This design was run with a modified .lib file in place of the original IHP SG13G2 PDK's. Gate delays, capacitances and power were changed (see the excerpt below), so these are not the results of the original IHP SG13G2. The PDK's .lef, .gds and wire RC files are unchanged.

$ cat src/rtl/key_loader_if.sv
// key_loader_if
//   Serial link between the key loader and the secure NVM shadow port.
//   nvm_req   : loader asks for a serial key+checksum stream
//   nvm_valid : nvm_data carries a bit this cycle
//   nvm_data  : serial bit, LSB first (key bits first, then checksum bits)
//   master modport: the loader side; slave modport: the NVM side.
interface key_loader_if;
  logic nvm_req;
  logic nvm_valid;
  logic nvm_data;

  modport master (output nvm_req, input nvm_valid, input nvm_data);
  modport slave  (input nvm_req, output nvm_valid, output nvm_data);
endinterface

$ cat src/rtl/key_loader.sv
// key_loader
//   Fetches the unlock key for an RLL-locked core from the NVM shadow port,
//   verifies its byte-wise XOR checksum and only then presents it on key_out.
//   Until a verified key exists (and after zeroize) key_out stays all zeros,
//   so the locked core keeps producing corrupted results.
//
// Ports
//   clk, rst_n  : single clock, asynchronous active-low reset
//   start       : one-cycle pulse, begins a load when idle
//   zeroize     : synchronous clear of key and status, beats everything but reset
//   nvm         : key_loader_if.master (nvm_req out, nvm_valid/nvm_data in)
//   key_out     : key bus to the locked core, zero unless key_valid
//   key_valid   : key_out holds a verified key
//   busy        : a load attempt is in progress (LOAD, CHECK or GAP)
//   err         : one-cycle pulse per failed attempt (bad checksum or timeout)
//   fail        : sticky, retries exhausted
//   retry_cnt   : failed attempts in the current load
module key_loader #(
  parameter int KEY_WIDTH = 32,
  parameter int CHK_WIDTH = 8,
  parameter int TIMEOUT   = 16,
  parameter int MAX_RETRY = 2
) (
  input  logic                 clk,
  input  logic                 rst_n,
  input  logic                 start,
  input  logic                 zeroize,
  key_loader_if.master         nvm,
  output logic [KEY_WIDTH-1:0] key_out,
  output logic                 key_valid,
  output logic                 busy,
  output logic                 err,
  output logic                 fail,
  output logic [1:0]           retry_cnt
);

  localparam int TOT_BITS = KEY_WIDTH + CHK_WIDTH;
  localparam int NBYTES   = KEY_WIDTH / 8;
  localparam int BCW      = $clog2(TOT_BITS + 1);
  localparam int TCW      = $clog2(TIMEOUT + 1);

  localparam logic [BCW-1:0] LAST_BEAT = BCW'(TOT_BITS - 1);
  localparam logic [TCW-1:0] TO_LAST   = TCW'(TIMEOUT - 1);
  localparam logic [1:0]     RETRY_MAX = 2'(MAX_RETRY);

  typedef enum logic [2:0] {
    S_IDLE,
    S_LOAD,
    S_CHECK,
    S_GAP,
    S_DONE,
    S_FAIL
  } state_e;

  state_e                state_q, state_d;
  logic [TOT_BITS-1:0]   sr_q, sr_d;
  logic [BCW-1:0]        bit_cnt_q, bit_cnt_d;
  logic [TCW-1:0]        to_cnt_q, to_cnt_d;
  logic [KEY_WIDTH-1:0]  key_q, key_d;
  logic                  key_valid_q, key_valid_d;
  logic                  err_q, err_d;
  logic                  fail_q, fail_d;
  logic [1:0]            retry_q, retry_d;

  logic [CHK_WIDTH-1:0]  chk_calc;
  logic [CHK_WIDTH-1:0]  chk_rx;
  logic                  chk_ok;
  logic                  attempt_fail;

  // Checksum over the shifted-in frame. Bits arrive LSB first and enter at
  // the top of the shift register, so after a full frame bit 0 of the key
  // sits at sr_q[0] and the checksum occupies the top CHK_WIDTH bits.
  always_comb begin
    chk_calc = '0;
    for (int b = 0; b < NBYTES; b++) begin
      chk_calc = chk_calc ^ sr_q[b*8 +: 8];
    end
    chk_rx = sr_q[TOT_BITS-1 -: CHK_WIDTH];
    chk_ok = (chk_calc == chk_rx);
  end

  always_comb begin
    state_d      = state_q;
    sr_d         = sr_q;
    bit_cnt_d    = bit_cnt_q;
    to_cnt_d     = to_cnt_q;
    key_d        = key_q;
    key_valid_d  = key_valid_q;
    err_d        = 1'b0;
    fail_d       = fail_q;
    retry_d      = retry_q;
    attempt_fail = 1'b0;

    if (zeroize) begin
      // Wipes the key material too, not just the visible outputs.
      state_d     = S_IDLE;
      sr_d        = '0;
      bit_cnt_d   = '0;
      to_cnt_d    = '0;
      key_d       = '0;
      key_valid_d = 1'b0;
      fail_d      = 1'b0;
      retry_d     = '0;
    end else begin
      unique case (state_q)
        S_IDLE: begin
          if (start) begin
            state_d   = S_LOAD;
            sr_d      = '0;
            bit_cnt_d = '0;
            to_cnt_d  = '0;
            retry_d   = '0;
          end
        end

        S_LOAD: begin
          // A beat wins over the timeout even on the threshold cycle.
          if (nvm.nvm_valid) begin
            sr_d      = {nvm.nvm_data, sr_q[TOT_BITS-1:1]};
            bit_cnt_d = bit_cnt_q + 1'b1;
            to_cnt_d  = '0;
            if (bit_cnt_q == LAST_BEAT) state_d = S_CHECK;
          end else begin
            to_cnt_d = to_cnt_q + 1'b1;
            if (to_cnt_q == TO_LAST) attempt_fail = 1'b1;
          end
        end

        S_CHECK: begin
          if (chk_ok) begin
            key_d       = sr_q[KEY_WIDTH-1:0];
            key_valid_d = 1'b1;
            state_d     = S_DONE;
          end else begin
            attempt_fail = 1'b1;
          end
        end

        S_GAP: begin
          // Single idle cycle with nvm_req low, then restart from bit 0.
          sr_d      = '0;
          bit_cnt_d = '0;
          to_cnt_d  = '0;
          state_d   = S_LOAD;
        end

        S_DONE: ;

        S_FAIL: begin
          key_d       = '0;
          key_valid_d = 1'b0;
          fail_d      = 1'b1;
        end

        default: state_d = S_IDLE;
      endcase

      if (attempt_fail) begin
        err_d = 1'b1;
        if (retry_q < RETRY_MAX) begin
          retry_d = retry_q + 1'b1;
          state_d = S_GAP;
        end else begin
          fail_d      = 1'b1;
          key_d       = '0;
          key_valid_d = 1'b0;
          state_d     = S_FAIL;
        end
      end
    end
  end

  always_ff @(posedge clk or negedge rst_n) begin
    if (!rst_n) begin
      state_q     <= S_IDLE;
      sr_q        <= '0;
      bit_cnt_q   <= '0;
      to_cnt_q    <= '0;
      key_q       <= '0;
      key_valid_q <= 1'b0;
      err_q       <= 1'b0;
      fail_q      <= 1'b0;
      retry_q     <= '0;
    end else begin
      state_q     <= state_d;
      sr_q        <= sr_d;
      bit_cnt_q   <= bit_cnt_d;
      to_cnt_q    <= to_cnt_d;
      key_q       <= key_d;
      key_valid_q <= key_valid_d;
      err_q       <= err_d;
      fail_q      <= fail_d;
      retry_q     <= retry_d;
    end
  end

  // key_out comes only from the verified-key register, never the shifter.
  assign key_out     = key_q;
  assign key_valid   = key_valid_q;
  assign err         = err_q;
  assign fail        = fail_q;
  assign retry_cnt   = retry_q;
  assign nvm.nvm_req = (state_q == S_LOAD);
  assign busy        = (state_q == S_LOAD) || (state_q == S_CHECK) ||
                       (state_q == S_GAP);

endmodule

$ cat src/flat_wrapper.sv
// flat-port wrapper written by rule: the top's interface ports become plain ports
module key_loader_flat 
#(
  parameter int KEY_WIDTH = 32,
  parameter int CHK_WIDTH = 8,
  parameter int TIMEOUT   = 16,
  parameter int MAX_RETRY = 2
)
  (clk, rst_n, start, zeroize, key_out, key_valid, busy, err, fail, retry_cnt, nvm_nvm_req, nvm_nvm_valid, nvm_nvm_data);
  key_loader_if nvm_i ();
  input  logic clk;
  input  logic rst_n;
  input  logic start;
  input  logic zeroize;
  output logic [KEY_WIDTH-1:0] key_out;
  output logic key_valid;
  output logic busy;
  output logic err;
  output logic fail;
  output logic [1:0] retry_cnt;
  output wire logic [$bits(nvm_i.nvm_req)-1:0] nvm_nvm_req;
  input wire logic [$bits(nvm_i.nvm_valid)-1:0] nvm_nvm_valid;
  input wire logic [$bits(nvm_i.nvm_data)-1:0] nvm_nvm_data;
  assign nvm_nvm_req = nvm_i.nvm_req;
  assign nvm_i.nvm_valid = nvm_nvm_valid;
  assign nvm_i.nvm_data = nvm_nvm_data;
  key_loader #(.KEY_WIDTH(KEY_WIDTH), .CHK_WIDTH(CHK_WIDTH), .TIMEOUT(TIMEOUT), .MAX_RETRY(MAX_RETRY)) u_core (.clk(clk), .rst_n(rst_n), .start(start), .zeroize(zeroize), .nvm(nvm_i), .key_out(key_out), .key_valid(key_valid), .busy(busy), .err(err), .fail(fail), .retry_cnt(retry_cnt));
endmodule
$ cat config.mk
export PLATFORM = ihp-sg13g2
export DESIGN_NAME = key_loader_flat
export DESIGN_NICKNAME = d
export VERILOG_FILES = /design/src/rtl/key_loader_if.sv /design/src/rtl/key_loader.sv /design/src/flat_wrapper.sv
export SDC_FILE = /design/constraint.sdc
export NUM_CORES = 1
export LEC_CHECK = 0
export BUFFER_PORTS_ARGS = -buffer_cell sg13g2_buf_4
export CAP_MARGIN = 40
export CORE_ASPECT_RATIO = 1.2
export CORE_MARGIN = 24
export CORE_UTILIZATION = 59
export CTS_CLUSTER_DIAMETER = 200
export DETAILED_ROUTE_END_ITERATION = 8
export GPL_ROUTABILITY_DRIVEN = 0
export LIB_FILES = /design/modified/sg13g2_stdcell_typ_1p20V_25C.lib
export PLACE_DENSITY = 0.82
export REMOVE_ABC_BUFFERS = 1
export SLEW_MARGIN = 20
export SYNTH_ARGS = -nofsm -noshare
export SYNTH_HDL_FRONTEND = slang
export SYNTH_SLANG_ARGS = --single-unit
export TNS_END_PERCENT = 100
$ cat constraint.sdc
create_clock -name clk -period 1.2 [get_ports clk]
set_input_delay 0.12 -clock clk [delete_from_list [all_inputs] [get_ports clk]]
set_output_delay 0.12 -clock clk [all_outputs]
set_load 0.05 [all_outputs]
$ cat ihp-sg13g2_excerpts/config.mk
# From ihp-sg13g2/config.mk (excerpt)
# The design's config.mk overrides what is set with ?=.
export DONT_USE_CELLS += \
sg13g2_lgcp_1 \
sg13g2_sighold \
sg13g2_slgcp_1 \
sg13g2_dfrbp_2
export IO_PLACER_V ?= Metal2
export IO_PLACER_H ?= Metal3
export CORE_MARGIN ?= 17.5
export PLACE_DENSITY ?= 0.65
export MIN_ROUTING_LAYER    ?= Metal2
export MAX_ROUTING_LAYER    ?= Metal5
$ cat ihp-sg13g2_excerpts/tech.lef
# From ihp-sg13g2/lef/sg13g2_tech.lef (excerpt)
LAYER Metal2
  TYPE ROUTING ;
  DIRECTION VERTICAL ;
  PITCH 0.48 ;
  WIDTH 0.20 ;
END Metal2
LAYER Metal3
  TYPE ROUTING ;
  DIRECTION HORIZONTAL ;
  PITCH 0.42 ;
  WIDTH 0.20 ;
END Metal3
LAYER Metal4
  TYPE ROUTING ;
  DIRECTION VERTICAL ;
  PITCH 0.48 ;
  WIDTH 0.20 ;
END Metal4
LAYER Metal5
  TYPE ROUTING ;
  DIRECTION HORIZONTAL ;
  PITCH 0.42 ;
  WIDTH 0.20 ;
END Metal5
# From ihp-sg13g2/lef/sg13g2_stdcell.lef (excerpt)
SITE CoreSite
  CLASS CORE ;
  SIZE 0.48 BY 3.78 ;
END CoreSite
$ cat ihp-sg13g2_excerpts/setRC.tcl
# From ihp-sg13g2/setRC.tcl (excerpt)
# Resistance in kohm and capacitance in pF, per um of wire. Final timing uses extracted values instead.
set_layer_rc -layer Metal2 -resistance 2.53519E-03 -capacitance 1.69121E-04
set_layer_rc -layer Metal3 -resistance 1.54329E-03 -capacitance 1.82832E-04
set_layer_rc -layer Metal4 -resistance 6.31424E-04 -capacitance 1.66454E-04
set_layer_rc -layer Metal5 -resistance 6.84051E-04 -capacitance 8.57431E-05
set_wire_rc -signal -resistance 2.07259E-03 -capacitance 1.73072E-04
set_wire_rc -clock -resistance 2.48603E-03 -capacitance 1.44812E-04
$ cat ihp-sg13g2_excerpts/modified/cells.lib
/* modified .lib (not the original values) */
/* Excerpt of the modified library that the flow read. Cells: for some kinds of gate, the type with
   the most total area after synthesis (run 1). Some cells of the worst setup path after layout (run
   1) are included. Some of that path's arcs have their delay table, with only the index points near
   the path's slews and loads. Where several tables fit an arc's edges, the slowest sets its delay;
   tables that set no delay on this path are left out. Further tables are examples, with their first
   few index points only. Other cells, attributes and tables are omitted. */
/* /design/modified/sg13g2_stdcell_typ_1p20V_25C.lib (modified) */
library (sg13g2_stdcell_typ_1p20V_25C) {
  delay_model : table_lookup;
  capacitive_load_unit (1,pf);
  leakage_power_unit : "1pW";
  time_unit : "1ns";
  voltage_unit : "1V";
  nom_voltage : 1.2;
  power_lut_template (POWER_7x7ds1) {
    variable_1 : input_transition_time;
    variable_2 : total_output_net_capacitance;
  }
  lu_table_template (TIMING_DELAY_7x7ds1) {
    variable_1 : input_net_transition;
    variable_2 : total_output_net_capacitance;
  }
  power_lut_template (passive_POWER_7x1ds1) {
    variable_1 : input_transition_time;
  }
  cell (sg13g2_a21oi_2) {
    area : 14.5152;
    cell_leakage_power : 370.893;
    pin (Y) {
      direction : "output";
      function : "!((A1*A2)+B1)";
      timing () {
        related_pin : "A2";
        timing_sense : negative_unate;
        timing_type : combinational;
        cell_fall (TIMING_DELAY_7x7ds1) {
          index_1 ("0.0186, 0.0966");
          index_2 ("0.001, 0.0468, 0.078");
          values ( \
            "0.0407251, 0.137925, 0.202065", \
            "0.0687005, 0.175312, 0.239961" \
          );
        }
      }
    }
    pin (A1) {
      direction : "input";
      capacitance : 0.00447604;
      rise_capacitance : 0.00443374;
      fall_capacitance : 0.00451833;
    }
    pin (A2) {
      direction : "input";
      capacitance : 0.00468182;
      rise_capacitance : 0.00475195;
      fall_capacitance : 0.00461168;
    }
    pin (B1) {
      direction : "input";
      capacitance : 0.00434288;
      rise_capacitance : 0.00445187;
      fall_capacitance : 0.00423389;
    }
  }
  cell (sg13g2_and2_1) {
    area : 9.072;
    cell_leakage_power : 218.8;
    pin (X) {
      direction : "output";
      function : "(A*B)";
      timing () {
        related_pin : "A";
        timing_sense : positive_unate;
        timing_type : combinational;
        cell_rise (TIMING_DELAY_7x7ds1) {
          index_1 ("0.0186, 0.0966, 0.174");
          index_2 ("0.001, 0.0234, 0.039");
          values ( \
            "0.0576788, 0.117521, 0.155543", \
            "0.0856839, 0.146373, 0.184329", \
            "0.104062, 0.16547, 0.203622" \
          );
        }
      }
    }
    pin (A) {
      direction : "input";
      capacitance : 0.00183064;
      rise_capacitance : 0.00183195;
      fall_capacitance : 0.00182933;
    }
    pin (B) {
      direction : "input";
      capacitance : 0.00182601;
      rise_capacitance : 0.00186444;
      fall_capacitance : 0.00178757;
    }
  }
  cell (sg13g2_buf_1) {
    area : 7.2576;
    cell_leakage_power : 102.595;
    pin (X) {
      direction : "output";
      function : "A";
    }
    pin (A) {
      direction : "input";
      capacitance : 0.00185598;
      rise_capacitance : 0.00188004;
      fall_capacitance : 0.00183192;
    }
  }
  cell (sg13g2_buf_2) {
    area : 9.072;
    pin (X) {
      direction : "output";
      function : "A";
      timing () {
        related_pin : "A";
        timing_sense : positive_unate;
        timing_type : combinational;
        cell_rise (TIMING_DELAY_7x7ds1) {
          index_1 ("0.0966, 0.174");
          index_2 ("0.001, 0.0468");
          values ( \
            "0.0701313, 0.123542", \
            "0.0882998, 0.142822" \
          );
        }
      }
    }
    pin (A) {
      direction : "input";
      capacitance : 0.00214779;
      rise_capacitance : 0.00218366;
      fall_capacitance : 0.00211193;
    }
  }
  cell (sg13g2_dfrbpq_1) {
    area : 48.9888;
    cell_leakage_power : 648.355;
    pin (Q) {
      direction : "output";
      function : "IQ";
      timing () {
        related_pin : "CLK";
        timing_sense : non_unate;
        timing_type : rising_edge;
        cell_fall (TIMING_DELAY_7x7ds1) {
          index_1 ("0.0186, 0.0966");
          index_2 ("0.001, 0.0234");
          values ( \
            "0.117257, 0.15893", \
            "0.145839, 0.187608" \
          );
        }
      }
    }
    pin (CLK) {
      direction : "input";
      capacitance : 0.00252041;
      rise_capacitance : 0.00270211;
      fall_capacitance : 0.00230842;
      internal_power () {
        rise_power (passive_POWER_7x1ds1) {
          index_1 ("0.0186, 0.0966, 0.174");
          values ( \
            "0.00784323, 0.00756895, 0.0075877" \
          );
        }
      }
    }
    pin (D) {
      direction : "input";
      capacitance : 0.00129185;
      rise_capacitance : 0.00128267;
      fall_capacitance : 0.00130105;
    }
    pin (RESET_B) {
      direction : "input";
      capacitance : 0.00462886;
      rise_capacitance : 0.0046379;
      fall_capacitance : 0.00462133;
    }
    ff (IQ,IQN) {
      clear : "RESET_B'";
      clocked_on : "CLK";
      next_state : "D";
    }
  }
  cell (sg13g2_inv_1) {
    area : 5.4432;
    cell_leakage_power : 81.9042;
    pin (Y) {
      direction : "output";
      function : "!(A)";
      timing () {
        related_pin : "A";
        timing_sense : negative_unate;
        timing_type : combinational;
        cell_rise (TIMING_DELAY_7x7ds1) {
          index_1 ("0.0186, 0.0966, 0.174");
          index_2 ("0.001, 0.0234");
          values ( \
            "0.0141896, 0.0585789", \
            "0.027485, 0.0878915", \
            "0.0341269, 0.111111" \
          );
        }
      }
    }
    pin (A) {
      direction : "input";
      capacitance : 0.00223661;
      rise_capacitance : 0.00227698;
      fall_capacitance : 0.00219625;
    }
  }
  cell (sg13g2_mux2_1) {
    area : 18.144;
    cell_leakage_power : 278.363;
    pin (X) {
      direction : "output";
      function : "(!S*A0)+(S*A1)";
      timing () {
        related_pin : "A0";
        timing_sense : positive_unate;
        timing_type : combinational;
        cell_rise (TIMING_DELAY_7x7ds1) {
          index_1 ("0.0186, 0.0966");
          index_2 ("0.001, 0.0234");
          values ( \
            "0.0614324, 0.116346", \
            "0.0890472, 0.144219" \
          );
        }
      }
    }
    pin (A0) {
      direction : "input";
      capacitance : 0.00255811;
      rise_capacitance : 0.00259717;
      fall_capacitance : 0.00251903;
    }
    pin (A1) {
      direction : "input";
      capacitance : 0.00265384;
      rise_capacitance : 0.00269275;
      fall_capacitance : 0.00261493;
    }
    pin (S) {
      direction : "input";
      capacitance : 0.00464629;
      rise_capacitance : 0.00468886;
      fall_capacitance : 0.00460371;
    }
  }
  cell (sg13g2_nand2_1) {
    area : 7.2576;
    cell_leakage_power : 85.3079;
    pin (Y) {
      direction : "output";
      function : "!(A*B)";
      internal_power () {
        related_pin : "B";
        rise_power (POWER_7x7ds1) {
          index_1 ("0.0186, 0.0966");
          index_2 ("0.001, 0.0234");
          values ( \
            "0.00145779, 0.00156805", \
            "0.00134379, 0.00146632" \
          );
        }
      }
    }
    pin (A) {
      direction : "input";
      capacitance : 0.00251076;
      rise_capacitance : 0.00254705;
      fall_capacitance : 0.00247447;
    }
    pin (B) {
      direction : "input";
      capacitance : 0.00259096;
      rise_capacitance : 0.00269355;
      fall_capacitance : 0.00248837;
    }
  }
  cell (sg13g2_nand3_1) {
    area : 9.072;
    pin (Y) {
      direction : "output";
      function : "!(A*B*C)";
      timing () {
        related_pin : "B";
        timing_sense : negative_unate;
        timing_type : combinational;
        cell_rise (TIMING_DELAY_7x7ds1) {
          index_1 ("0.0186, 0.0966");
          index_2 ("0.001, 0.0234");
          values ( \
            "0.025402, 0.080062", \
            "0.0490604, 0.117324" \
          );
        }
      }
    }
    pin (A) {
      direction : "input";
      capacitance : 0.0025054;
      rise_capacitance : 0.00253669;
      fall_capacitance : 0.00247411;
    }
    pin (B) {
      direction : "input";
      capacitance : 0.00261826;
      rise_capacitance : 0.00270997;
      fall_capacitance : 0.00252654;
    }
    pin (C) {
      direction : "input";
      capacitance : 0.00259188;
      rise_capacitance : 0.00269722;
      fall_capacitance : 0.00248654;
    }
  }
  cell (sg13g2_nor2_1) {
    area : 7.2576;
    cell_leakage_power : 126.044;
    pin (Y) {
      direction : "output";
      function : "!(A+B)";
    }
    pin (A) {
      direction : "input";
      capacitance : 0.00200685;
      rise_capacitance : 0.00198804;
      fall_capacitance : 0.00202566;
    }
    pin (B) {
      direction : "input";
      capacitance : 0.00192658;
      rise_capacitance : 0.00197523;
      fall_capacitance : 0.00187792;
    }
  }
  cell (sg13g2_nor4_2) {
    area : 21.7728;
    pin (Y) {
      direction : "output";
      function : "!(A+B+C+D)";
      timing () {
        related_pin : "A";
        timing_sense : negative_unate;
        timing_type : combinational;
        cell_rise (TIMING_DELAY_7x7ds1) {
          index_1 ("0.0186, 0.0966");
          index_2 ("0.001, 0.0468");
          values ( \
            "0.084515, 0.293447", \
            "0.103862, 0.313211" \
          );
        }
      }
    }
    pin (A) {
      direction : "input";
      capacitance : 0.00380086;
      rise_capacitance : 0.00375695;
      fall_capacitance : 0.00384476;
    }
    pin (B) {
      direction : "input";
      capacitance : 0.00377333;
      rise_capacitance : 0.00376187;
      fall_capacitance : 0.00378477;
    }
    pin (C) {
      direction : "input";
      capacitance : 0.00374356;
      rise_capacitance : 0.0037621;
      fall_capacitance : 0.00372502;
    }
    pin (D) {
      direction : "input";
      capacitance : 0.00365242;
      rise_capacitance : 0.00377433;
      fall_capacitance : 0.00353051;
    }
  }
  cell (sg13g2_o21ai_1) {
    area : 9.072;
    cell_leakage_power : 121.574;
    pin (Y) {
      direction : "output";
      function : "!((A1+A2)*B1)";
      timing () {
        related_pin : "A1";
        timing_sense : negative_unate;
        timing_type : combinational;
        cell_rise (TIMING_DELAY_7x7ds1) {
          index_1 ("0.0186, 0.0966, 0.174");
          index_2 ("0.001, 0.0234");
          values ( \
            "0.0581521, 0.194555", \
            "0.082953, 0.222748", \
            "0.0990791, 0.246876" \
          );
        }
      }
    }
    pin (A1) {
      direction : "input";
      capacitance : 0.0030344;
      rise_capacitance : 0.00311776;
      fall_capacitance : 0.00295103;
    }
    pin (A2) {
      direction : "input";
      capacitance : 0.00300654;
      rise_capacitance : 0.00317479;
      fall_capacitance : 0.00283829;
    }
    pin (B1) {
      direction : "input";
      capacitance : 0.00288867;
      rise_capacitance : 0.00296966;
      fall_capacitance : 0.00280768;
    }
  }
  cell (sg13g2_or2_1) {
    area : 9.072;
    cell_leakage_power : 165.449;
    pin (X) {
      direction : "output";
      function : "(A+B)";
      timing () {
        related_pin : "A";
        timing_sense : positive_unate;
        timing_type : combinational;
        cell_rise (TIMING_DELAY_7x7ds1) {
          index_1 ("0.0186, 0.0966, 0.174");
          index_2 ("0.001, 0.0234, 0.039");
          values ( \
            "0.0417114, 0.0905323, 0.122673", \
            "0.0692125, 0.118421, 0.1506", \
            "0.0869478, 0.136799, 0.168949" \
          );
        }
      }
    }
    pin (A) {
      direction : "input";
      capacitance : 0.00170344;
      rise_capacitance : 0.00169692;
      fall_capacitance : 0.00170995;
    }
    pin (B) {
      direction : "input";
      capacitance : 0.00158501;
      rise_capacitance : 0.00162078;
      fall_capacitance : 0.00154924;
    }
  }
  cell (sg13g2_xnor2_1) {
    area : 14.5152;
    cell_leakage_power : 323.313;
    pin (Y) {
      direction : "output";
      function : "!(A^B)";
      internal_power () {
        related_pin : "B";
        rise_power (POWER_7x7ds1) {
          index_1 ("0.0186, 0.0966, 0.174");
          index_2 ("0.001, 0.0234, 0.039");
          values ( \
            "0.00437506, 0.00435688, 0.00425762", \
            "0.00418961, 0.00427632, 0.00425525", \
            "0.00419268, 0.00428398, 0.00425374" \
          );
        }
      }
    }
    pin (A) {
      direction : "input";
      capacitance : 0.00393525;
      rise_capacitance : 0.00395849;
      fall_capacitance : 0.00391202;
    }
    pin (B) {
      direction : "input";
      capacitance : 0.00356182;
      rise_capacitance : 0.00357673;
      fall_capacitance : 0.00354691;
    }
  }
  cell (sg13g2_xor2_1) {
    area : 14.5152;
    pin (X) {
      direction : "output";
      function : "(A^B)";
      timing () {
        related_pin : "A";
        timing_sense : positive_unate;
        timing_type : combinational;
        when : "!B";
        cell_fall (TIMING_DELAY_7x7ds1) {
          index_1 ("0.0186, 0.0966");
          index_2 ("0.001, 0.0234");
          values ( \
            "0.0929163, 0.158141", \
            "0.123577, 0.189877" \
          );
        }
      }
    }
    pin (A) {
      direction : "input";
      capacitance : 0.00402169;
      rise_capacitance : 0.00406955;
      fall_capacitance : 0.00397382;
    }
    pin (B) {
      direction : "input";
      capacitance : 0.00359493;
      rise_capacitance : 0.00365174;
      fall_capacitance : 0.00353812;
    }
  }
}
# results with the modified .lib
Word level (Yosys, flattened, before mapping)
Cells that the tools add are included.
{"block": "word_totals", "reg_bits": 91, "input_bits": 6, "output_inout_bits": 39, "word_cells": 85}
{"block": "op_classes", "add_sub_neg": 3, "n_lt_le_gt_ge": 1, "eq_ne": 15, "mux": 46, "bitwise_logic": 3, "n_reduce_logical": 8}
{"cell": "$mux W32", "n": 4}
{"cell": "$mux W40", "n": 3}
{"cell": "$pmux W40 S3", "n": 1}
{"cell": "$pmux W32 S2", "n": 1}
{"cell": "$xor A8 B8 Y8", "n": 3}
{"cell": "$mux W3", "n": 7}
{"cell": "$mux W6", "n": 3}
{"cell": "$pmux W6 S3", "n": 1}
{"cell": "$mux W5", "n": 3}
{"cell": "$pmux W3 S5", "n": 1}
{"cell": "$pmux W5 S3", "n": 1}
{"cell": "$mux W1", "n": 14}
{"cell": "$ne A4 B2 Y1 const B", "n": 3}
{"cell": "$mux W2", "n": 5}
{"cell": "$eq A8 B8 Y1", "n": 1}
{"cell": "$add A6 B1 Y6 const B", "n": 1}
{"cell": "$eq A3 B2 Y1 const B", "n": 2}
{"cell": "$eq A3 B3 Y1 const B", "n": 2}
{"cell": "$eq A6 B6 Y1 const B", "n": 1}
{"cell": "$add A5 B1 Y5 const B", "n": 1}
{"cell": "$eq A5 B4 Y1 const B", "n": 1}
{"cell": "$reduce_and A5 Y1", "n": 1}
{"cell": "$ne A4 B3 Y1 const B", "n": 1}
{"cell": "$pmux W1 S2", "n": 2}
{"cell": "other kinds (12)", "n": 13}

Depth between registers and ports, before layout
Gate-level depths: netlist (run 1).
{"block": "logic_depth", "ltp_word": 9, "depth_mapped": 10, "ltp_nobuf": 7}

Worst setup path after synthesis (run 1)
OpenSTA, ideal clock, no wires.
{"block": "synth_path", "path_type": "flip-flop to flip-flop", "from": "register u_core.sr_q[28]", "to": "register u_core.key_q[10] (netlist: u_core.key_out[10])", "setup_ps": 92, "arrival_ps": 953, "required_time_ps": 1108, "setup_slack_ps": 155, "path_stages_with_launch": 11, "n_path_buf": 3, "period_less_slack_ps": 1045, "cell_sequence": "dfrbpq_1 -> xor2_1 -> xnor2_1 -> xnor2_1 -> nor4_2 -> buf_8 -> a21o_2 -> a21oi_2 -> buf_8 -> buf_16 -> a21oi_2"}
{"block": "synth_via", "elab_chain_cells": 7, "word_cells_on_any_way": 10, "cone_classes": "1 x eq/ne; 8 x mux; 1 x bitwise"}
{"item": "start: declaration", "line": "key_loader.sv:56", "rtl": "logic [TOT_BITS-1:0] sr_q, sr_d;"}
{"item": "start signal: assignment", "line": "key_loader.sv:186", "rtl": "sr_q <= sr_d;"}
{"item": "$xor A8 B8 Y8 (*)", "line": "key_loader.sv:76", "rtl": "chk_calc = chk_calc ^ sr_q[b*8 +: 8];"}
{"item": "$eq A8 B8 Y1 (*)", "line": "key_loader.sv:79", "rtl": "chk_ok = (chk_calc == chk_rx);"}
{"item": "$mux W32 or $mux W1 (tied branches)", "line": "key_loader.sv:130", "rtl": "if (chk_ok) begin"}
{"item": "$pmux W32 S2 or $pmux W1 S2 (tied branches)", "line": "key_loader.sv:105", "rtl": "unique case (state_q)"}
{"item": "$mux W32 or $mux W1 (tied branches)", "line": "key_loader.sv:160, key_loader.sv:94"}
{"item": "$mux W32 (*)", "line": "key_loader.sv:158", "rtl": "if (attempt_fail) begin"}
{"item": "$mux W32 (*)", "line": "key_loader.sv:94", "rtl": "if (zeroize) begin"}
{"item": "via u_core.key_d[10]", "line": "key_loader.sv:59", "rtl": "logic [KEY_WIDTH-1:0] key_q, key_d;"}
{"item": "end signal: assignment", "line": "key_loader.sv:189", "rtl": "key_q <= key_d;"}
{"item": "end: declaration", "line": "key_loader.sv:59"}
The timed path passes the listed nets; every way through them passes the cells marked *. The select of a mux whose other input is x is not followed.
A chain may end at the register's enable or synchronous reset.

Worst setup path in the final report (run 1)
{"block": "layout_path", "from": "register u_core.sr_q[20]", "to": "register u_core.key_q[25] (netlist: u_core.key_out[25])"}
{"block": "layout_via", "elab_chain_cells": 8, "word_cells_on_any_way": 11, "cone_classes": "1 x eq/ne; 8 x mux; 2 x bitwise"}
{"item": "$xor A8 B8 Y8 (*) (2 in series)", "line": "key_loader.sv:76"}
{"item": "$eq A8 B8 Y1 (*)", "line": "key_loader.sv:79"}
{"item": "$mux W32 or $mux W1 (tied branches)", "line": "key_loader.sv:130"}
{"item": "$pmux W32 S2 or $pmux W1 S2 (tied branches)", "line": "key_loader.sv:105"}
{"item": "$mux W32 or $mux W1 (tied branches)", "line": "key_loader.sv:160, key_loader.sv:94"}
{"item": "$mux W32 (*)", "line": "key_loader.sv:158"}
{"item": "$mux W32 (*)", "line": "key_loader.sv:94"}
{"item": "via u_core.key_d[25]", "line": "key_loader.sv:59"}
Marks and branches as above.

The excerpt's cells in the synthesized netlist (run 1)
{"cell_type": "dfrbpq_1", "n": 91, "area_um2": 4458.0}
{"cell_type": "nand2_1", "n": 90, "area_um2": 653.2}
{"cell_type": "xnor2_1", "n": 33, "area_um2": 479.0}
{"cell_type": "a21oi_2", "n": 32, "area_um2": 464.5}
{"cell_type": "o21ai_1", "n": 50, "area_um2": 453.6}
{"cell_type": "nand3_1", "n": 36, "area_um2": 326.6}
{"cell_type": "buf_1", "n": 30, "area_um2": 217.7}
{"cell_type": "nor2_1", "n": 20, "area_um2": 145.2}
{"cell_type": "xor2_1", "n": 8, "area_um2": 116.1}
{"cell_type": "and2_1", "n": 7, "area_um2": 63.5}
{"cell_type": "inv_1", "n": 11, "area_um2": 59.9}
{"cell_type": "buf_2", "n": 5, "area_um2": 45.4}
{"cell_type": "nor4_2", "n": 2, "area_um2": 43.5}
{"cell_type": "mux2_1", "n": 1, "area_um2": 18.1}
{"cell_type": "or2_1", "n": 2, "area_um2": 18.1}
{"cell_type": "types not in the excerpt (12)", "n": 67, "area_um2": 849.1}
{"cell_type": "all cells", "n": 485, "area_um2": 8411.6}

Cell delays on the worst setup path of the routed design (run 1)
Extracted parasitics: loads include the wires, and delays are computed at the effective capacitance, not at the whole load.
{"block": "layout_path_start", "path_type": "flip-flop to flip-flop", "launch_clk_at_ns": 0.2203}
{"cell_type": "dfrbpq_1", "pins": "CLK to Q", "edge_in_out": "rise to fall", "input_wire_delay_ns": 0.0000, "input_slew_ns": 0.0232, "fanout": 2, "output_load_pF": 0.0100, "cell_delay_ns": 0.1356, "t_out_ns": 0.3559}
{"cell_type": "xor2_1", "pins": "A to X", "edge_in_out": "fall to fall", "input_wire_delay_ns": 0.0001, "input_slew_ns": 0.0298, "fanout": 1, "output_load_pF": 0.0072, "cell_delay_ns": 0.1154, "t_out_ns": 0.4714}
{"cell_type": "xnor2_1", "pins": "A to Y", "edge_in_out": "fall to fall", "input_wire_delay_ns": 0.0001, "input_slew_ns": 0.0648, "fanout": 1, "output_load_pF": 0.0086, "cell_delay_ns": 0.1328, "t_out_ns": 0.6042}
{"cell_type": "xnor2_1", "pins": "B to Y", "edge_in_out": "fall to fall", "input_wire_delay_ns": 0.0001, "input_slew_ns": 0.0767, "fanout": 1, "output_load_pF": 0.0083, "cell_delay_ns": 0.1337, "t_out_ns": 0.7380}
{"cell_type": "nor4_2", "pins": "A to Y", "edge_in_out": "fall to rise", "input_wire_delay_ns": 0.0001, "input_slew_ns": 0.0757, "fanout": 3, "output_load_pF": 0.0115, "cell_delay_ns": 0.1467, "t_out_ns": 0.8848}
{"cell_type": "buf_2", "pins": "A to X", "edge_in_out": "rise to rise", "input_wire_delay_ns": 0.0001, "input_slew_ns": 0.1180, "fanout": 4, "output_load_pF": 0.0229, "cell_delay_ns": 0.1007, "t_out_ns": 0.9856}
{"cell_type": "nand3_1", "pins": "B to Y", "edge_in_out": "rise to fall", "input_wire_delay_ns": 0.0002, "input_slew_ns": 0.0440, "fanout": 2, "output_load_pF": 0.0050, "cell_delay_ns": 0.0743, "t_out_ns": 1.0601}
{"cell_type": "buf_2", "pins": "A to X", "edge_in_out": "fall to fall", "input_wire_delay_ns": 0.0000, "input_slew_ns": 0.0667, "fanout": 2, "output_load_pF": 0.0154, "cell_delay_ns": 0.0771, "t_out_ns": 1.1373}
{"cell_type": "buf_2", "pins": "A to X", "edge_in_out": "fall to fall", "input_wire_delay_ns": 0.0002, "input_slew_ns": 0.0276, "fanout": 2, "output_load_pF": 0.0123, "cell_delay_ns": 0.0603, "t_out_ns": 1.1978}
{"cell_type": "buf_1", "pins": "A to X", "edge_in_out": "fall to fall", "input_wire_delay_ns": 0.0001, "input_slew_ns": 0.0234, "fanout": 4, "output_load_pF": 0.0129, "cell_delay_ns": 0.0630, "t_out_ns": 1.2609}
{"cell_type": "nand3_1", "pins": "B to Y", "edge_in_out": "fall to rise", "input_wire_delay_ns": 0.0001, "input_slew_ns": 0.0364, "fanout": 1, "output_load_pF": 0.0058, "cell_delay_ns": 0.0431, "t_out_ns": 1.3042}
{"cell_type": "a21oi_2", "pins": "A2 to Y", "edge_in_out": "rise to fall", "input_wire_delay_ns": 0.0001, "input_slew_ns": 0.0497, "fanout": 1, "output_load_pF": 0.0030, "cell_delay_ns": 0.0562, "t_out_ns": 1.3604}
{"block": "layout_path_end", "arrival_ns": 1.3604, "required_time_ns": 1.3322, "setup_slack_ns": -0.0282}

# results with the modified .lib
==> qor.txt, run 1 <==
status -> complete, but fails checks
failing checks -> max-fanout violations, negative setup slack
Peak Freq -> 0.814 GHz
CP max FO -> 4
Reg2Reg Depth -> 11
cts bufs inserted -> 17
Post-synth top cells -> dfrbpq_1, nand2_1, o21ai_1
Worst EP arrival -> 1360 ps
Synth Register Bits -> 91
R2R Path Start -> u_core.sr_q[20]$_DFFE_PN0P_
Worst Setup End Kind -> flip-flop
fillers -> 546
CP Buf/Inv Count -> 4
Synth Flop Type -> dfrbpq_1
post-route insts no fill -> 622
slowest stage delay, CP -> 150 ps
Starting Density -> 61.9%
Hold Crit Endpoint -> u_core.sr_q[39]$_DFFE_PN0P_
drt first pass iters -> 4
hold path startpoint -> nvm_nvm_data
Req. time, crit path -> 1330 ps
r2r endpoint -> u_core.key_out[25]$_DFF_PN0_
Area Overhead vs Synth -> 19.8%
I/O pins -> 45
Clock Latency Late Sink -> 220 ps
gr ovfl total -> 0
number of port buffers -> 44
Peak VDD IR -> 4.80 mV
Worst-path clk slew -> 20 ps
Setup TNS Final -> -248 ps
Synth area leader -> dfrbpq_1
pin count of the biggest net entering global routing -> 17
initial drt markers -> 270
Final WS setup -> -28.2 ps
pwr dens -> 512 nW/µm²
worst path cell trace -> xor2_1 > xnor2_1 > xnor2_1 > nor4_2 > buf_2 > nand3_1 > buf_2 > buf_2 > buf_1 > nand3_1 > a21oi_2
# Max-Cap Violations -> 0
vias in the first global route -> 3940
CTS tree -> done
Seq/Total Area, Yosys -> 53.0%
count leader, synth -> dfrbpq_1
Util after Layout -> 74.2%
# clock sinks -> 91
synthesized cell area -> 8410 µm²
cells after synthesis -> 485
Total Power -> 5.17 mW
Slew HR -> 92.3%
fin. max-slew vios -> 0
delay-heaviest family, CP -> XOR/XNOR gates
gr usage total -> 7.68%
Final HPWL DP -> 11800 µm
pins over their fanout limit -> 1
Final ANT Viol Nets -> 0
Setup CP Type -> flip-flop to flip-flop
die area -> 28100 µm²
worst hold slack -> 37.3 ps
share of the synthesized area in the top cell type -> 53.0%
Leak -> 302 nW
measured slew at the worst slew-check pin -> 193 ps
DRT Wirelength -> 16200 µm
row count -> 33
Clock Path Buffers -> 2
CP Launch Point -> u_core.sr_q[20]$_DFFE_PN0P_
CP max stage cell -> nor4_2
Final setup viols -> 21
Critical Path Start Type -> flip-flop
# DRC -> 0
post-layout min period -> 1230 ps
Tapcell Cnt -> 0
reg2reg setup slack -> -30 ps
share of cells above drive strength 1 -> 21.2%
Yosys cell types -> 27
first-pass GRT wire length -> 24700 µm
antenna violations before repair -> 0
Avg Inst Size Synth -> 17.3 µm²
Chip Width -> 157 µm
final hold violations -> 0
hold depth -> 3
Period Utilization, post-route -> 102%
n_diodes -> 0
Synth Warn # -> 1
placed instance count -> 585
Clock Skew -> 5.96 ps
Via density -> 6.50
top cells by area, synth -> dfrbpq_1, nand2_1, xnor2_1
Core Area -> 13600 µm²
vias post-DR -> 4043
most frequent CP cell -> buf_2
Hold Crit Class -> input pin to flip-flop
die height -> 179 µm
NumNets Final -> 625
# H-tree levels -> 4
Avg WL per Cell -> 26.0 µm
RSZ-0062 raised after global routing -> true
CTS root buffer -> buf_4
power by group:
group / switching [mW] / internal (mW)
Combinational: 0.482 / 0.230
Sequential: 0.0357 / 2.98
Clock: 0.679 / 0.754
Total: 1.20 / 3.97
cells by family (layout without fill, tap and decap cells):
kind of cell | Yosys count | in the layout | share of synthesized area [%]
AND/OR/NAND/NOR | 200 | 200 | 20.3
AO/OA/AOI/OAI | 97 | 97 | 12.7
flip-flops | 91 | 91 | 53.0
buffers and inverters | 55 | 192 | 6.71
XOR/XNOR | 41 | 41 | 7.08
multiplexers | 1 | 1 | 0.216
layout make-up:
type	instances	area, µm²	area share, %
repair buffers	159	1740	17.3
clock buffers	17	392	3.89
multi-input cells	339	3400	33.7
flip-flops and latches	91	4460	44.2
clock inverters	5	27.2	0.270
inverters	11	59.9	0.594
flip-flops by register name, indices dropped and copies added, names as in the netlist:
name and cells:
u_core.sr_q 40, u_core.key_out 32, u_core.bit_cnt_q 6, u_core.to_cnt_q 5, u_core.state_q 3, u_core.retry_cnt 2, u_core.err 1, u_core.fail 1
u_core.key_valid 1
what timing repair did:
item | in CTS | in global routing
setup buffers | 5 | 10
endpoints found under the setup margin | 33 | 35
pin swaps | 4 | 40
gates resized for setup | 6 | 40
hold endpoints to repair | 2 | 0
hold buffers | 1 | 0
gates cloned | 0 | 0
how the worst max path moves through the flow:
stage	end	slack, ps	cells past startpoint
6_report	u_core.key_out[25]$_DFF_PN0_	-30	11
3_3_place_gp	u_core.key_out[11]$_DFF_PN0_	-30	10
2_1_floorplan	u_core.bit_cnt_q[5]$_DFFE_PN0P_	-1090	7
4_1_cts	u_core.key_out[14]$_DFF_PN0_	-0.0002	11
5_1_grt	u_core.key_out[14]$_DFF_PN0_	-110	11
3_5_place_dp	u_core.key_out[4]$_DFF_PN0_	-40	10
routing by layer:
metal   track usage [%]  part of all wire (%)  wire length [µm]  up-vias
Metal5                0                     0                 0        -
Metal3             11.3                    40              6530      149
Metal4            0.261                   4.7               756        0
Metal2             20.2                    55              8900     1899
Metal1                -                     -                 -     1995
placed cells by master, fill, tap and decap left out, drive strengths merged:
cell type / instances
nand3b: 1
nand2b: 2
o21ai: 50
mux2: 1
dlygate4sd3: 1
nand3: 36
nor4: 4
or2: 2
xor2: 8
dfrbpq: 91
nor2: 20
nand2: 90
nor2b: 2
a21oi: 43
a21o: 4
nand4: 32
and2: 7
inv: 16
buf: 175
xnor2: 33
nor3: 4
per-stage QoR:
| stage | area, µm² | setup WS [ps] |
|---|---|---|
| after floorplan | 7910 | -1090 |
| after global placement | 9290 | -26.4 |
| after detailed placement | 9290 | -35.0 |
| after CTS | 9790 | -0.000222 |
| after global routing | 10100 | -110 |
| final | 10100 | -28.2 |
worst reg2reg max path: cells and delay by family (launching register included):
| kind | cells | stage delay (ps) |
|---|---|---|
| XOR/XNOR | 3 | 380 |
| buffers and inverters | 4 | 300 |
| AND/OR/NAND/NOR | 3 | 260 |
| flip-flops | 1 | 140 |
| AO/OA/AOI/OAI | 1 | 60 |
No activity file was read; power rests on OpenSTA's default activity.
==> run 2, diff against run 1 <==
CTS_BUF_LIST = sg13g2_buf_8 sg13g2_buf_16   (was not set)
# results with the modified .lib
==> run 2 against run 1 <==
The flow still finishes with violations (max-fanout violations, negative setup slack). Sequential share of layout area fell by 0.78 points. Combinational power fell by 6.9%. Cell count fell by 0.64%. Non-clock buffer count fell by 4. Fmax fell by 1.1%. Largest power group unchanged.
==> qor.txt, run 2 (same netlist as run 1, synthesis figures left out) <==
final hold violations -> 0
Setup TNS Final -> -412 ps
Worst EP arrival -> 1340 ps
Tapcell Cnt -> 0
CTS tree -> done
# clock sinks -> 91
NumNets Final -> 621
Clock Path Buffers -> 2
Period Utilization, post-route -> 103%
# Max-Cap Violations -> 0
Core Area -> 13600 µm²
failing checks -> max-fanout violations, negative setup slack
first-pass GRT wire length -> 25200 µm
Seq pwr share -> 50.5%
Int Power -> 4.67 mW
antenna violations before repair -> 0
gr ovfl total -> 0
fin. max-slew vios -> 0
CP max FO -> 6
Avg WL per Cell -> 25.7 µm
Chip Width -> 157 µm
hold path startpoint -> nvm_nvm_data
share of cells above drive strength 1 -> 19.9%
Setup CP Type -> flip-flop to flip-flop
drt first pass iters -> 4
n_diodes -> 0
Critical Path Start Type -> flip-flop
R2R Path Start -> u_core.sr_q[24]$_DFFE_PN0P_
die height -> 179 µm
Starting Density -> 61.9%
CTS root buffer -> buf_8
Hold Crit Class -> input pin to flip-flop
fillers -> 520
Worst-path clk slew -> 20 ps
Req. time, crit path -> 1290 ps
cts bufs inserted -> 17
I/O pins -> 45
Area Overhead vs Synth -> 22.0%
pwr dens -> 584 nW/µm²
Final setup viols -> 29
# DRC -> 0
DRT Wirelength -> 15900 µm
Clock Skew -> 8.67 ps
Final HPWL DP -> 11800 µm
pins over their fanout limit -> 1
number of port buffers -> 44
die area -> 28100 µm²
Final ANT Viol Nets -> 0
# H-tree levels -> 4
max FFs per register -> 40
post-layout min period -> 1240 ps
status -> complete, but fails checks
Placed Area -> 9290 µm²
finished layout cell area -> 10300 µm²
Worst Setup End Kind -> flip-flop
initial drt markers -> 197
Clock Latency Late Sink -> 200 ps
measured slew at the worst slew-check pin -> 194 ps
Peak VDD IR -> 8.59 mV
gr usage total -> 7.89%
RSZ-0062 raised after global routing -> true
Leak -> 299 nW
largest reg by FF count -> u_core.sr_q
row count -> 33
pin count of the biggest net entering global routing -> 17
vias in the first global route -> 3923
Final WS setup -> -41.6 ps
sw frac -> 22.1%
Slew HR -> 92.3%
combinational power share -> 11.1%
most frequent cells in the layout -> nand2_1, dfrbpq_1, buf_1
Via density -> 6.33
P_sw -> 1.32 mW
CP Launch Point -> u_core.sr_q[24]$_DFFE_PN0P_
Clock Power Share -> 38.5%
vias post-DR -> 3910
Peak Freq -> 0.805 GHz
[run 2: per-stage QoR]
| step | instances | total power, mW | hold slack [ps] | setup slack [ps] | util (%) |
|---|---|---|---|---|---|
| floorplan | 441 | 3.34 | 161 | -1090 | - |
| global placement | 585 | 3.62 | 220 | -26.4 | 68.4 |
| detailed placement | 585 | 3.64 | 220 | -35.0 | 68.4 |
| CTS | 613 | 5.97 | 26.6 | 1.18 | 74.5 |
| global route | 618 | 6.20 | 59.8 | -146 | 75.5 |
| finish | 618 | 5.99 | 62.5 | -41.6 | 75.5 |
[run 2: repair_timing]
action                                  CTS  global route
endpoints found under the setup margin   31            35
hold endpoints to repair                  0             1
setup buffers                             6             4
hold buffers                              0             1
gates resized for setup                   5            20
pin swaps                                 4            46
[run 2: per-layer routing]
layer / GRT usage, % / up-vias / wire length, µm
Metal1: - / 1985 / -
Metal2: 21.4 / 1807 / 8880
Metal3: 11.3 / 116 / 6400
Metal4: 0.0653 / 2 / 628
Metal5: 0 / - / 3
[run 2: critical path: stages, from the launching register on]
cell,delay (ps)
dfrbpq_1,140
xnor2_1,120
xnor2_1,120
xnor2_1,120
nor4_2,140
buf_1,80
buf_1,110
buf_2,100
nand4_1,120
a21oi_2,100
[run 2: power groups by stage]
stage	Clock [mW]	Combinational [mW]	Sequential, mW
global placement	0	0.580	3.04
finish	2.31	0.663	3.02
CTS	2.33	0.617	3.02
detailed placement	0	0.600	3.04
global route	2.45	0.731	3.03
floorplan	0	0.284	3.06
[run 2: worst paths after layout]
kind,endpoint,slack (ps),depth (start not counted)
worst min-delay path,u_core.sr_q[39]$_DFFE_PN0P_,60,3
max in group asynchronous,u_core.bit_cnt_q[1]$_DFFE_PN0P_,690,4
worst max register to register,u_core.key_out[30]$_DFF_PN0_,-40,9
worst max-delay path,u_core.key_out[30]$_DFF_PN0_,-40,9
min in group asynchronous,u_core.key_out[3]$_DFF_PN0_,80,1
worst min register to register,u_core.sr_q[34]$_DFFE_PN0P_,230,2
[run 2: cell type report]
type	count	area (µm²)	share of cell area (%)
Sequential cell	91	4460	43.5
Multi-Input combinational cell	339	3390	33.0
Clock inverter	5	27.2	0.265
Timing Repair Buffer	155	1580	15.4
Inverter	11	59.9	0.583
Clock buffer	17	749	7.30
